## config.mk

```make
export PLATFORM = ihp-sg13g2
export DESIGN_NAME = pwm_duty_ramp
export DESIGN_NICKNAME = d
export VERILOG_FILES = /design/src/rtl/pwm_duty_ramp.sv
export SDC_FILE = /design/constraint.sdc
export NUM_CORES = 1
export LEC_CHECK = 0
export ABC_AREA = 1
export ABC_CLOCK_PERIOD_IN_PS = 3400
export BUFFER_PORTS_ARGS = -buffer_cell sg13g2_buf_4
export CAP_MARGIN = 20
export CORE_MARGIN = 24
export CORE_UTILIZATION = 57
export CTS_CLUSTER_SIZE = 6
export DETAILED_ROUTE_END_ITERATION = 10
export GPL_TIMING_DRIVEN = 0
export PLACE_DENSITY = 0.88
export SLEW_MARGIN = 0
export SYNTH_ARGS = -nofsm -noshare
export SYNTH_HDL_FRONTEND = slang
export SYNTH_SLANG_ARGS = --single-unit
export TNS_END_PERCENT = 5
```

## constraint.sdc

```tcl
create_clock -name clk -period 3.4 [get_ports clk]
set_input_delay 0.68 -clock clk [delete_from_list [all_inputs] [get_ports clk]]
set_output_delay 0.68 -clock clk [all_outputs]
set_load 0.1 [all_outputs]
```

## src/rtl/pwm_duty_ramp.sv

```systemverilog
// ---------------------------------------------------------------------------
// pwm_duty_ramp
//
// Upstream stage of the PWM generator. Accepts a target duty over a
// valid/ready handshake and slews the applied duty toward it by one step per
// PWM period. Duty updates happen only on period boundaries, so the
// downstream generator never sees a change in the middle of a period. This
// gives soft-start / soft-stop behaviour for motor and LED loads.
//
// Parameters
//   N       duty width; must match the downstream generator (period 2**N-1)
//   STEP_W  width of the step-size input
//
// Ports
//   clk           system clock, rising edge
//   reset         synchronous, active-low reset (0 = reset)
//   target_duty   requested duty value
//   target_valid  target_duty is valid
//   target_ready  block accepts a new target (combinational)
//   step          duty increment per period; 0 is treated as 1
//   duty_cycle    applied duty, registered
//   period_tick   1-cycle pulse on the last cycle of each period (combinational)
//   ramp_busy     high while duty_cycle differs from the latched target
//   ramp_done     1-cycle pulse when duty_cycle first equals the target
//
// Optional feature (macro PWM_DUTY_RAMP_RETARGET_EN):
//   When defined, a new target may also be accepted while ramping; the
//   direction is re-evaluated from the current duty, and a transfer on a
//   tick edge steps toward the new target on that same edge.
// ---------------------------------------------------------------------------
module pwm_duty_ramp #(
    parameter int N      = 8,
    parameter int STEP_W = 4
) (
    input  logic              clk,
    input  logic              reset,
    input  logic [N-1:0]      target_duty,
    input  logic              target_valid,
    output logic              target_ready,
    input  logic [STEP_W-1:0] step,
    output logic [N-1:0]      duty_cycle,
    output logic              period_tick,
    output logic              ramp_busy,
    output logic              ramp_done
);

    // Arithmetic width: one bit wider than both operands so that the
    // up-step sum and the down-step comparison never wrap.
    localparam int AW = (STEP_W > N) ? STEP_W + 1 : N + 1;

    // Last count of the period: 2**N-2.
    localparam logic [N-1:0] CNT_LAST = {{(N-1){1'b1}}, 1'b0};

    typedef enum logic {
        IDLE = 1'b0,
        RAMP = 1'b1
    } state_t;

    state_t         state_reg,  state_next;
    logic [N-1:0]   count_reg,  count_next;
    logic [N-1:0]   duty_reg,   duty_next;
    logic [N-1:0]   target_reg, target_next;
    logic           busy_reg,   busy_next;
    logic           done_reg,   done_next;
    // Holds target_ready low for the first cycle after reset release.
    logic           alive_reg;

    logic           xfer;
    logic [N-1:0]   eff_target;
    logic [AW-1:0]  s_ext;
    logic [AW-1:0]  duty_ext;
    logic [AW-1:0]  tgt_ext;
    logic [AW-1:0]  up_sum;
    logic [AW-1:0]  dn_diff;
    logic [N-1:0]   stepped;

    // ---------------- period counter (free running) ----------------
    assign period_tick = (count_reg == CNT_LAST);
    assign count_next  = period_tick ? '0 : count_reg + 1'b1;

    // ---------------- handshake ----------------
`ifdef PWM_DUTY_RAMP_RETARGET_EN
    assign target_ready = alive_reg;
`else
    assign target_ready = alive_reg && (state_reg == IDLE);
`endif
    assign xfer = target_valid && target_ready;

    // A target arriving on this edge takes effect for this edge's step.
    assign eff_target = xfer ? target_duty : target_reg;

    // ---------------- step arithmetic ----------------
    assign s_ext    = (step == '0) ? AW'(1) : AW'(step);
    assign duty_ext = AW'(duty_reg);
    assign tgt_ext  = AW'(eff_target);
    assign up_sum   = duty_ext + s_ext;
    assign dn_diff  = duty_ext - s_ext;

    always_comb begin
        stepped = duty_reg;
        if (duty_reg < eff_target) begin
            stepped = (up_sum >= tgt_ext) ? eff_target : up_sum[N-1:0];
        end else if (duty_reg > eff_target) begin
            // Compare against target+s rather than subtracting first, so the
            // result can never underflow below zero.
            stepped = (duty_ext <= tgt_ext + s_ext) ? eff_target : dn_diff[N-1:0];
        end
    end

    // ---------------- next-state logic ----------------
    always_comb begin
        state_next  = state_reg;
        duty_next   = duty_reg;
        target_next = xfer ? target_duty : target_reg;
        done_next   = 1'b0;

        case (state_reg)
            IDLE: begin
                if (xfer) begin
                    if (target_duty == duty_reg) begin
                        done_next = 1'b1;       // zero-length ramp
                    end else begin
                        state_next = RAMP;
                    end
                end
            end
            RAMP: begin
                if (xfer && (target_duty == duty_reg)) begin
                    // Only reachable with retargeting: new target already met.
                    state_next = IDLE;
                    done_next  = 1'b1;
                end else if (period_tick) begin
                    duty_next = stepped;
                    if (stepped == eff_target) begin
                        state_next = IDLE;
                        done_next  = 1'b1;
                    end
                end
            end
            default: state_next = IDLE;
        endcase

        busy_next = (state_next == RAMP);
    end

    // ---------------- registers ----------------
    always_ff @(posedge clk) begin
        if (!reset) begin
            state_reg  <= IDLE;
            count_reg  <= '0;
            duty_reg   <= '0;
            target_reg <= '0;
            busy_reg   <= 1'b0;
            done_reg   <= 1'b0;
            alive_reg  <= 1'b0;
        end else begin
            state_reg  <= state_next;
            count_reg  <= count_next;
            duty_reg   <= duty_next;
            target_reg <= target_next;
            busy_reg   <= busy_next;
            done_reg   <= done_next;
            alive_reg  <= 1'b1;
        end
    end

    assign duty_cycle = duty_reg;
    assign ramp_busy  = busy_reg;
    assign ramp_done  = done_reg;

endmodule

```

Word-level counts from Yosys, hierarchy flattened
Cells that the tools add are included.
- bits in registers: 27
- input port bits: 15
- output and inout bits: 12
- logic and storage cells: 45
- add/sub/neg operators: 4
- magnitude comparators: 4
- eq/ne operators: 3
- mux-type cells: 19
- bitwise gates (word level): 3
- reductions and logical operators: 6
- operators by type and width (kind ; number):
    $mux W8 ; 5
    $add A8 B4 Y9 ; 2
    $eq A8 B8 Y1 ; 2
    $mux W1 ; 11
    $ge A9 B8 Y1 ; 1
    $le A8 B9 Y1 ; 1
    $add A8 B1 Y8 const B ; 1
    $eq A8 B8 Y1 const B ; 1
    $gt A8 B8 Y1 ; 1
    $lt A8 B8 Y1 ; 1
    $sub A8 B4 Y8 ; 1
    $logic_not A4 Y1 ; 1
    $mux W4 ; 1
    $pmux W1 S2 ; 2
    $logic_and A1 B1 Y1 ; 3
    $not A1 Y1 ; 3
    $reduce_and A3 Y1 ; 1
    $reduce_or A2 Y1 ; 1

Depth between registers and ports, before layout
Gate-level depths: netlist of the first run.
- word-level depth: 14
- gate-level depth with buffers: 31
- depth with buffers taken out: 30

Worst setup path after synthesis of the first run
No wires, ideal clock.
- path kind: register to register
- start: register, netlist name ramp_busy
- end: register done_reg, in the netlist ramp_done
- setup time: 124 ps
- data arrival time: 2616 ps
- required time: 3276 ps
- setup slack: 661 ps
- cell stages (with the launch flop): 23
- buffers on the path: 0
- clock period less this slack: 2739 ps
- cells stage by stage: dfrbpq_1 nor2_2 nand3_1 nand2_2 nand2_1 inv_1 a21oi_2 nand2_2 nand3_1 nand2_2 nand4_1 nand2_2 a21oi_1 nand2_2 nand2_2 nand2_2 nand2_1 nand3_1 nand3_1 xnor2_1 nor3_2 nand3_1 a21oi_1
- RTL lines (item ; RTL line ; source):
    end signal, assigned ; 162 ; done_reg <= done_next;
    end, declared ; 64 ; logic done_reg, done_next;

Final worst setup path of the first run
- start: input target_valid
- end: register done_reg, in the netlist ramp_done
- word-level cells in the longest chain between the ends: 12
- elaborated cells on any way between the ends: 18
- classes of those cells: add/sub (1); order compare (4); eq/ne (1); mux (10); reduce/logical (2)
- RTL lines (item ; RTL line ; source):
    start, declared ; 38 ; input logic target_valid,
    $logic_and A1 B1 Y1 * ; 87 ; assign xfer = target_valid && target_ready;
    $mux W8 ; -- ;
    $add A8 B4 Y9 ; 106 ; stepped = (duty_ext <= tgt_ext + s_ext) ? eff_target : dn_diff[N-1:0];
    $le A8 B9 Y1 ; 106 ;
    $mux W8 ; 106 ;
    $mux W8 ; 103 ; end else if (duty_reg > eff_target) begin
    $mux W8 ; 101 ; if (duty_reg < eff_target) begin
    $eq A8 B8 Y1 ; 134 ; if (stepped == eff_target) begin
    $mux W1 ; 134 ;
    $mux W1 ; 132 ; end else if (period_tick) begin
    $mux W1 ; 128 ; if (xfer && (target_duty == duty_reg)) begin
    $pmux W1 S2 * ; 117 ; case (state_reg)
Mark *: on every way between the ends. The rest lies on a longest branch, timed or not.
A chain may end at the register's enable or synchronous reset.

==> results of run 1 <==
[kinds of logic (layout without fill, tap and decap cells)]
group,count (synthesis),in the layout
AND/OR/NAND/NOR,269,269
flip-flops,27,27
buffers and inverters,73,119
other,1,27
XOR/XNOR,27,27
AO/OA/AOI/OAI,62,62
[power by group]
group | switching (W) | internal [W]
combinational | 0.000133 | 0.0000786
clock | 0.0000682 | 0.0000554
sequential | 0.00000315 | 0.000439
[Yosys cell counts, drive strengths merged]
master,count,area [µm²]
a221oi,2,29.0
nor4,3,32.7
buf,23,249
nor2b,8,79.8
inv,50,287
nand4,2,21.8
nor3,10,98.0
a22oi,1,10.8
xor2,10,145
tiehi,1,7.26
nand2b,11,105
nand2,126,976
nor2,57,435
o21ai,23,209
a21o,1,12.7
a21oi,35,328
or2,1,9.07
and3,1,12.7
nand3,50,454
xnor2,17,247
dfrbpq,27,1320
[metrics by stage]
stage,instances,instance area (µm²),hold WS (ns)
after floorplan,485,5260,0.259
after global placement,510,5620,0.277
after detailed placement,522,5710,0.286
after global routing,531,5810,0.320
after CTS,528,5790,0.300
final,531,5810,0.301
[cells in the final DEF (no fill, tap or decap), types with 5 or more instances in the layout]
cell type  netlist  final
nand3_1         50     50
nand2_1        109    109
dfrbpq_1        27     27
a21oi_1         33     33
nor2b_1          6      6
nand2_2         17     17
tiehi            1     27
buf_1           11     24
buf_2            6      8
nor2_2           6      6
xnor2_1         17     17
buf_4            3     33
xor2_1          10     10
inv_2            5      5
nor2_1          51     51
nand2b_1        10     10
nor3_1           9      9
o21ai_1         23     23
inv_1           44     45
[worst max-delay path by stage]
stage,end,cells past startpoint
floorplan,ramp_done,22
CTS,ramp_done,29
finish,ramp_done,27
global route,ramp_busy,30
detailed placement,ramp_done,29
global placement,ramp_done,24
[layer usage]
layer	vias up	wire, µm	global-route usage
Metal5	-	17	0
Metal1	1593	-	-
Metal4	2	526	0.00254
Metal3	126	4520	0.111
Metal2	1345	5430	0.185
[cell type report]
cell class | count | area (µm²) | share of cell area
multi-input cells | 358 | 3210 | 0.551
flip-flops and latches | 27 | 1320 | 0.228
repair buffers | 40 | 475 | 0.0818
inverters | 50 | 287 | 0.0493
plain buffers | 23 | 249 | 0.0428
tie cells | 27 | 196 | 0.0337
clock buffers | 5 | 72.6 | 0.0125
clock inverters | 1 | 5.44 | 0.000936
[what timing repair did]
action | in CTS | in global routing
gates resized for setup | 0 | 1
setup buffers | 0 | 3
setup endpoints to repair | 0 | 2
==> impl_metrics.csv, run 1 <==
group,metric,value,unit
outcome,outcome,"finished clean",
worst_hold_path,min_to,"count_reg[0]",
detailed_routing,drtIter0Drc,212,
clock_tree,cts_root_buf,"buf_4",
floorplanning,core,8530,µm²
logic_synthesis,synth_seq_cells,27,
floorplanning,die_h,142,µm
sta,max-slew-margin-rel,0.875,
final_layout,n_antenna_cell,0,
detailed_routing,drt_wl_total,10500,µm
pwr,leakage,196,nW
logic_synthesis,syn_inst,459,
clock_tree,cts_hold_buffers,0,
setup_path,startpoint_type,"input pin",
logic_synthesis,ys_types,32,
sta,setup_ws,0.284,ns
logic_synthesis,yosys.area_share.simple,0.439,
setup_path,cp.required,3.47,ns
floorplanning,fp.dieW,142,µm
floorplanning,tap_cells,0,
setup_path,crit_start,"target_valid",
detailed_routing,vias,3066,
logic_synthesis,netlist_area,5070,µm²
setup_path,path_class,"input pin to flop",
floorplanning,row_count,24,
final_layout,fin_util,0.681,
setup_path,cpLargestDelayFamily,"simple AND/OR/NAND/NOR gates",
pwr,power.total,0.000778,W
clock_tree,cts_tree,"done",
floorplanning,die_area,20300,µm²
worst_hold_path,min_from,"count_reg[0]",
detailed_routing,drt.antenna.violating_nets,0,
setup_path,rrSetupSlack,0.55,ns
logic_synthesis,synth_xor_area_frac,0.0773,
setup_path,worstPathMaxFanout,8,
logic_synthesis,ys_seq_area_frac,0.261,
setup_path,cp_num_buf_inv,6,
sta,fmax,321,MHz
setup_path,crit_top_cell,"nand2_2",
clock_tree,clock_latency,0.19,ns
setup_path,r2r_end,"ramp_done",
pwr,p_per_area,134,nW/µm²
setup_path,cp_slowest_cell,"nand4_1",
floorplanning,initial_utilization,0.594,
setup_path,max_stage_delay,0.20,ns
sta,setup_viol,0,
sta,hold_violations,0,
grt,grt_overflow,0,
clock_tree,cts.sinks,27,
logic_synthesis,synth_compound_area_frac,0.116,
clock_tree,cts_buffers,5,
logic_synthesis,avgSynthCellArea,11.0,µm²
grt,grt_pass1_wl,17300,µm
logic_synthesis,synth_comb_area_leader,"simple AND/OR/NAND/NOR gates",
final_layout,drive_gt1_frac,0.149,
grt,grt_pass1_vias,2932,
placement,gp_congestion,0.481,
setup_path,crit_arrival,3.18,ns
worst_hold_path,holdPathStages,1,
floorplanning,num_io_pins,27,
detailed_routing,drc_errors,0,
logic_synthesis,yosysWarnings,1,
worst_hold_path,hold_path_class,"flop to flop",
detailed_routing,vias_per_cell,5.77,
grt,antenna_found_initial,0,
clock_tree,clock_path_buffers,2,
setup_path,cp-end-kind,"flop",
sta,setup_tns,0,ns
final_layout,fillCellCount,472,
sta,worst_pin_slew,0.314,ns
pwr,ir_drop,1.38,mV
sta,rsz0062_at_grt,"no",
sta,fin_crit,3.12,ns
grt,grt_max_degree,9,
logic_synthesis,synthMuxAreaShare,0,
sta,maxSlewViolCount,0,
job,drv_cap,0,
setup_path,rr_worst_depth,27,
grt,grt_usage,0.0725,
detailed_routing,wl_per_cell,19.8,µm
sta,finalClockSkew,0.00395,ns
clock_tree,h-tree-depth,2,
detailed_routing,drt_pass1_iterations,4,
placement,hpwlAfterDp,8590,µm
placement,io_buffers,25,
clock_tree,path_clk_slew,0.05,ns
placement,pre_cts_ws,0.0742,ns
sta,timing.final.crit_share,0.917,
final_layout,area_growth,14.6,%
final_layout,nNetsFinal,547,
sta,drv_fanout,0,
setup_path,reg2reg_from,"ramp_busy",
(Power assumes the default switching activity.)
==> inputs of run 2 (changes only) <==
--- a/config.mk
+++ b/config.mk
@@ -5,7 +5,6 @@
 export SDC_FILE = /design/constraint.sdc
 export NUM_CORES = 1
 export LEC_CHECK = 0
-export ABC_AREA = 1
 export ABC_CLOCK_PERIOD_IN_PS = 3400
 export BUFFER_PORTS_ARGS = -buffer_cell sg13g2_buf_4
 export CAP_MARGIN = 20
@@ -14,7 +13,7 @@
 export CTS_CLUSTER_SIZE = 6
 export DETAILED_ROUTE_END_ITERATION = 10
 export GPL_TIMING_DRIVEN = 0
-export PLACE_DENSITY = 0.88
+export PLACE_DENSITY = 0.87
 export SLEW_MARGIN = 0
 export SYNTH_ARGS = -nofsm -noshare
 export SYNTH_HDL_FRONTEND = slang
==> run 2 against run 1 <==
Net effect:
- cell area is 31% higher
- global-route usage up 2.4 points
- core utilization is 1.8 points higher
- die area increased by 18%
- largest cell class unchanged
==> impl_metrics.csv, run 2 <==
group,metric,value,unit
outcome,outcome,"finished clean",
logic_synthesis,ys_types,34,
grt,grt_pass1_wl,27000,µm
final_layout,drive_gt1_frac,0.118,
final_layout,final_common_cell,"buf_1",
final_layout,n_antenna_cell,0,
sta,drv_fanout,0,
detailed_routing,vias_per_cell,6.91,
setup_path,cp_slowest_cell,"or4_1",
clock_tree,h-tree-depth,2,
grt,grt_pass1_vias,4245,
logic_synthesis,synthMostInstantiatedCell,"nor2_1",
detailed_routing,wl_metal2,7910,µm
detailed_routing,dr_wl_metal4,1990,µm
sta,finalClockSkew,0.00239,ns
logic_synthesis,yosysTopAreaCellShare,0.203,
final_layout,area_growth,16.8,%
worst_hold_path,min_to,"count_reg[5]",
logic_synthesis,syn_inst,550,
logic_synthesis,synth_seq_cells,27,
clock_tree,cts_tree,"done",
floorplanning,row_count,27,
logic_synthesis,yosysWarnings,1,
setup_path,worstPathMaxFanout,8,
worst_hold_path,holdPathStages,2,
floorplanning,core,10900,µm²
setup_path,path_class,"input pin to flop",
grt,grt_usage,0.0967,
final_layout,ff_latch_area,1320,µm²
clock_tree,path_clk_slew,0.05,ns
logic_synthesis,yosysTopAreaCell,"dfrbpq_1",
job,drv_cap,0,
setup_path,rr_worst_depth,21,
clock_tree,cts.sinks,27,
logic_synthesis,avgSynthCellArea,11.8,µm²
floorplanning,die_h,155,µm
setup_path,rrSetupSlack,0.30,ns
sta,setup_viol,0,
sta,whs,0.354,ns
sta,worst_pin_slew,0.449,ns
worst_hold_path,min_from,"count_reg[5]",
setup_path,cp.required,3.47,ns
setup_path,crit_chain,"buf_16 > nand3b_1 > buf_4 > buf_8 > buf_16 > mux2_2 > a221oi_1 > a22oi_1 > buf_4 > nand2b_1 > a221oi_1 > nand3b_1 > buf_4 > nand3_1 > buf_1 > a221oi_1 > nand3_1 > a22oi_1 > nand4_1 > or4_1 > a21oi_2",
floorplanning,fp.dieW,155,µm
detailed_routing,drc_errors,0,
sta,timing.final.crit_share,0.975,
setup_path,max_stage_delay,0.25,ns
final_layout,final_cell_mix,"buf_1, nor2_1, o21ai_1",
floorplanning,num_io_pins,27,
placement,gp_congestion,0.521,
setup_path,reg2reg_from,"ramp_busy",
sta,max-slew-margin-rel,0.821,
logic_synthesis,synthFlopType,"dfrbpq_1",
detailed_routing,wl_per_cell,26.7,µm
setup_path,r2r_end,"ramp_done",
grt,antenna_found_initial,0,
sta,fin_crit,3.32,ns
sta,hold_violations,0,
setup_path,crit_arrival,3.39,ns
sta,fmax,302,MHz
final_layout,nNetsFinal,669,
detailed_routing,vias,4514,
logic_synthesis,netlist_area,6500,µm²
setup_path,startpoint_type,"input pin",
detailed_routing,drtIter0Drc,388,
clock_tree,clock_latency,0.19,ns
pwr,p_per_area,117,nW/µm²
placement,pre_cts_ws,-0.618,ns
sta,setup_ws,0.0844,ns
detailed_routing,metal3WireLength,7460,µm
floorplanning,die_area,24000,µm²
sta,maxSlewViolCount,0,
placement,io_buffers,22,
setup_path,cp-end-kind,"flop",
logic_synthesis,ys_seq_area_frac,0.203,
pwr,leakage,247,nW
floorplanning,initial_utilization,0.598,
grt,grt_overflow,0,
clock_tree,cts_hold_buffers,0,
worst_hold_path,hold_path_class,"flop to flop",
grt,grt_max_degree,9,
pwr,power.total,0.000892,W
clock_tree,cts_root_buf,"buf_4",
placement,hpwlAfterDp,14000,µm
final_layout,fillCellCount,560,
floorplanning,tap_cells,0,
clock_tree,cts_buffers,5,
clock_tree,clock_path_buffers,2,
detailed_routing,drt_wl_total,17500,µm
detailed_routing,drt_pass1_iterations,5,
logic_synthesis,yosys-top-cells-count,"nor2_1, o21ai_1, nand2_1",
detailed_routing,drt.antenna.violating_nets,0,
sta,rsz0062_at_grt,"yes",
final_layout,multi_input_area,4520,µm²
logic_synthesis,yosys-top-cells-area,"dfrbpq_1, o21ai_1, nor2_1",
pwr,ir_drop,2.24,mV
==> run 2: changes by cell type after synthesis, sizes merged, moves of 9 or more <==
cell | previous run | this run
nand3 | 50 | 21
a221oi | 2 | 19
and2 | 0 | 13
a22oi | 1 | 20
mux2 | 0 | 19
a21o | 1 | 11
nand4 | 2 | 16
xnor2 | 17 | 26
inv | 50 | 31
nand2 | 126 | 54
buf | 23 | 49
o21ai | 23 | 55
==> run 2: final cells by class <==
cell class / instances / area share
Clock buffer: 5 / 0.00955
Buffer: 49 / 0.0683
Tie cell: 27 / 0.0258
Multi-Input combinational cell: 442 / 0.594
Inverter: 31 / 0.0224
Timing Repair Buffer: 71 / 0.105
Sequential cell: 27 / 0.174
Clock inverter: 1 / 0.000716
==> run 2: what timing repair did <==
| action | 4_1_cts | 5_1_grt |
|---|---|---|
| setup endpoints to repair | 7 | 2 |
| pin swaps | 4 | 24 |
| setup buffers | 8 | 17 |
| gates resized for setup | 10 | 13 |
==> run 2: how the worst max path moves through the flow <==
stage,from,to,slack [ns],cells after the start
3_3_place_gp,target_valid,ramp_done,0.07,18
2_1_floorplan,ramp_busy,ramp_done,0.30,17
4_1_cts,target_valid,ramp_done,0.02,21
5_1_grt,target_valid,ramp_done,-0.03,21
6_report,target_valid,ramp_done,0.08,21
3_5_place_dp,target_valid,ramp_done,-0.62,22
==> run 2: per-stage QoR <==
stage               instance area [µm²]  TNS [ns]  utilization  std cells
global route                       7600   -0.0353        0.699        653
floorplan                          6690         0            -        576
finish                             7600         0        0.699        653
CTS                                7360         0        0.677        637
global placement                   7010         0        0.645        598
detailed placement                 7190     -2.45        0.661        623
==> run 2: logic make-up (layout without fill, tap and decap cells) <==
family	Yosys count	in the layout	synth area share
AO/OA/AOI/OAI	148	148	0.236
XOR/XNOR	34	34	0.0759
buffers and inverters	80	157	0.106
flip-flops	27	27	0.203
multiplexers	19	19	0.0530
other	1	27	0.00112
AND/OR/NAND/NOR	241	241	0.324
==> run 2: worst max-delay path: cells and delay by family <==
kind            cells  cell delay [ns]
compound gates      6             0.90
buf+inv             7             0.65
mux                 1             0.17
simple gates        7             0.99
==> run 2: layer usage <==
metal | share of wire | vias to the layer above | GRT usage
Metal5 | 0.0057 | - | 0
Metal4 | 0.11 | 17 | 0.00989
Metal3 | 0.43 | 343 | 0.149
Metal2 | 0.45 | 2036 | 0.239
Metal1 | - | 2118 | -
==> run 2: where the power goes <==
group,switching (W),total [W],internal (W)
logic,0.000196,0.000329,0.000133
registers,0.00000475,0.000443,0.000438
clock network,0.0000653,0.000121,0.0000553
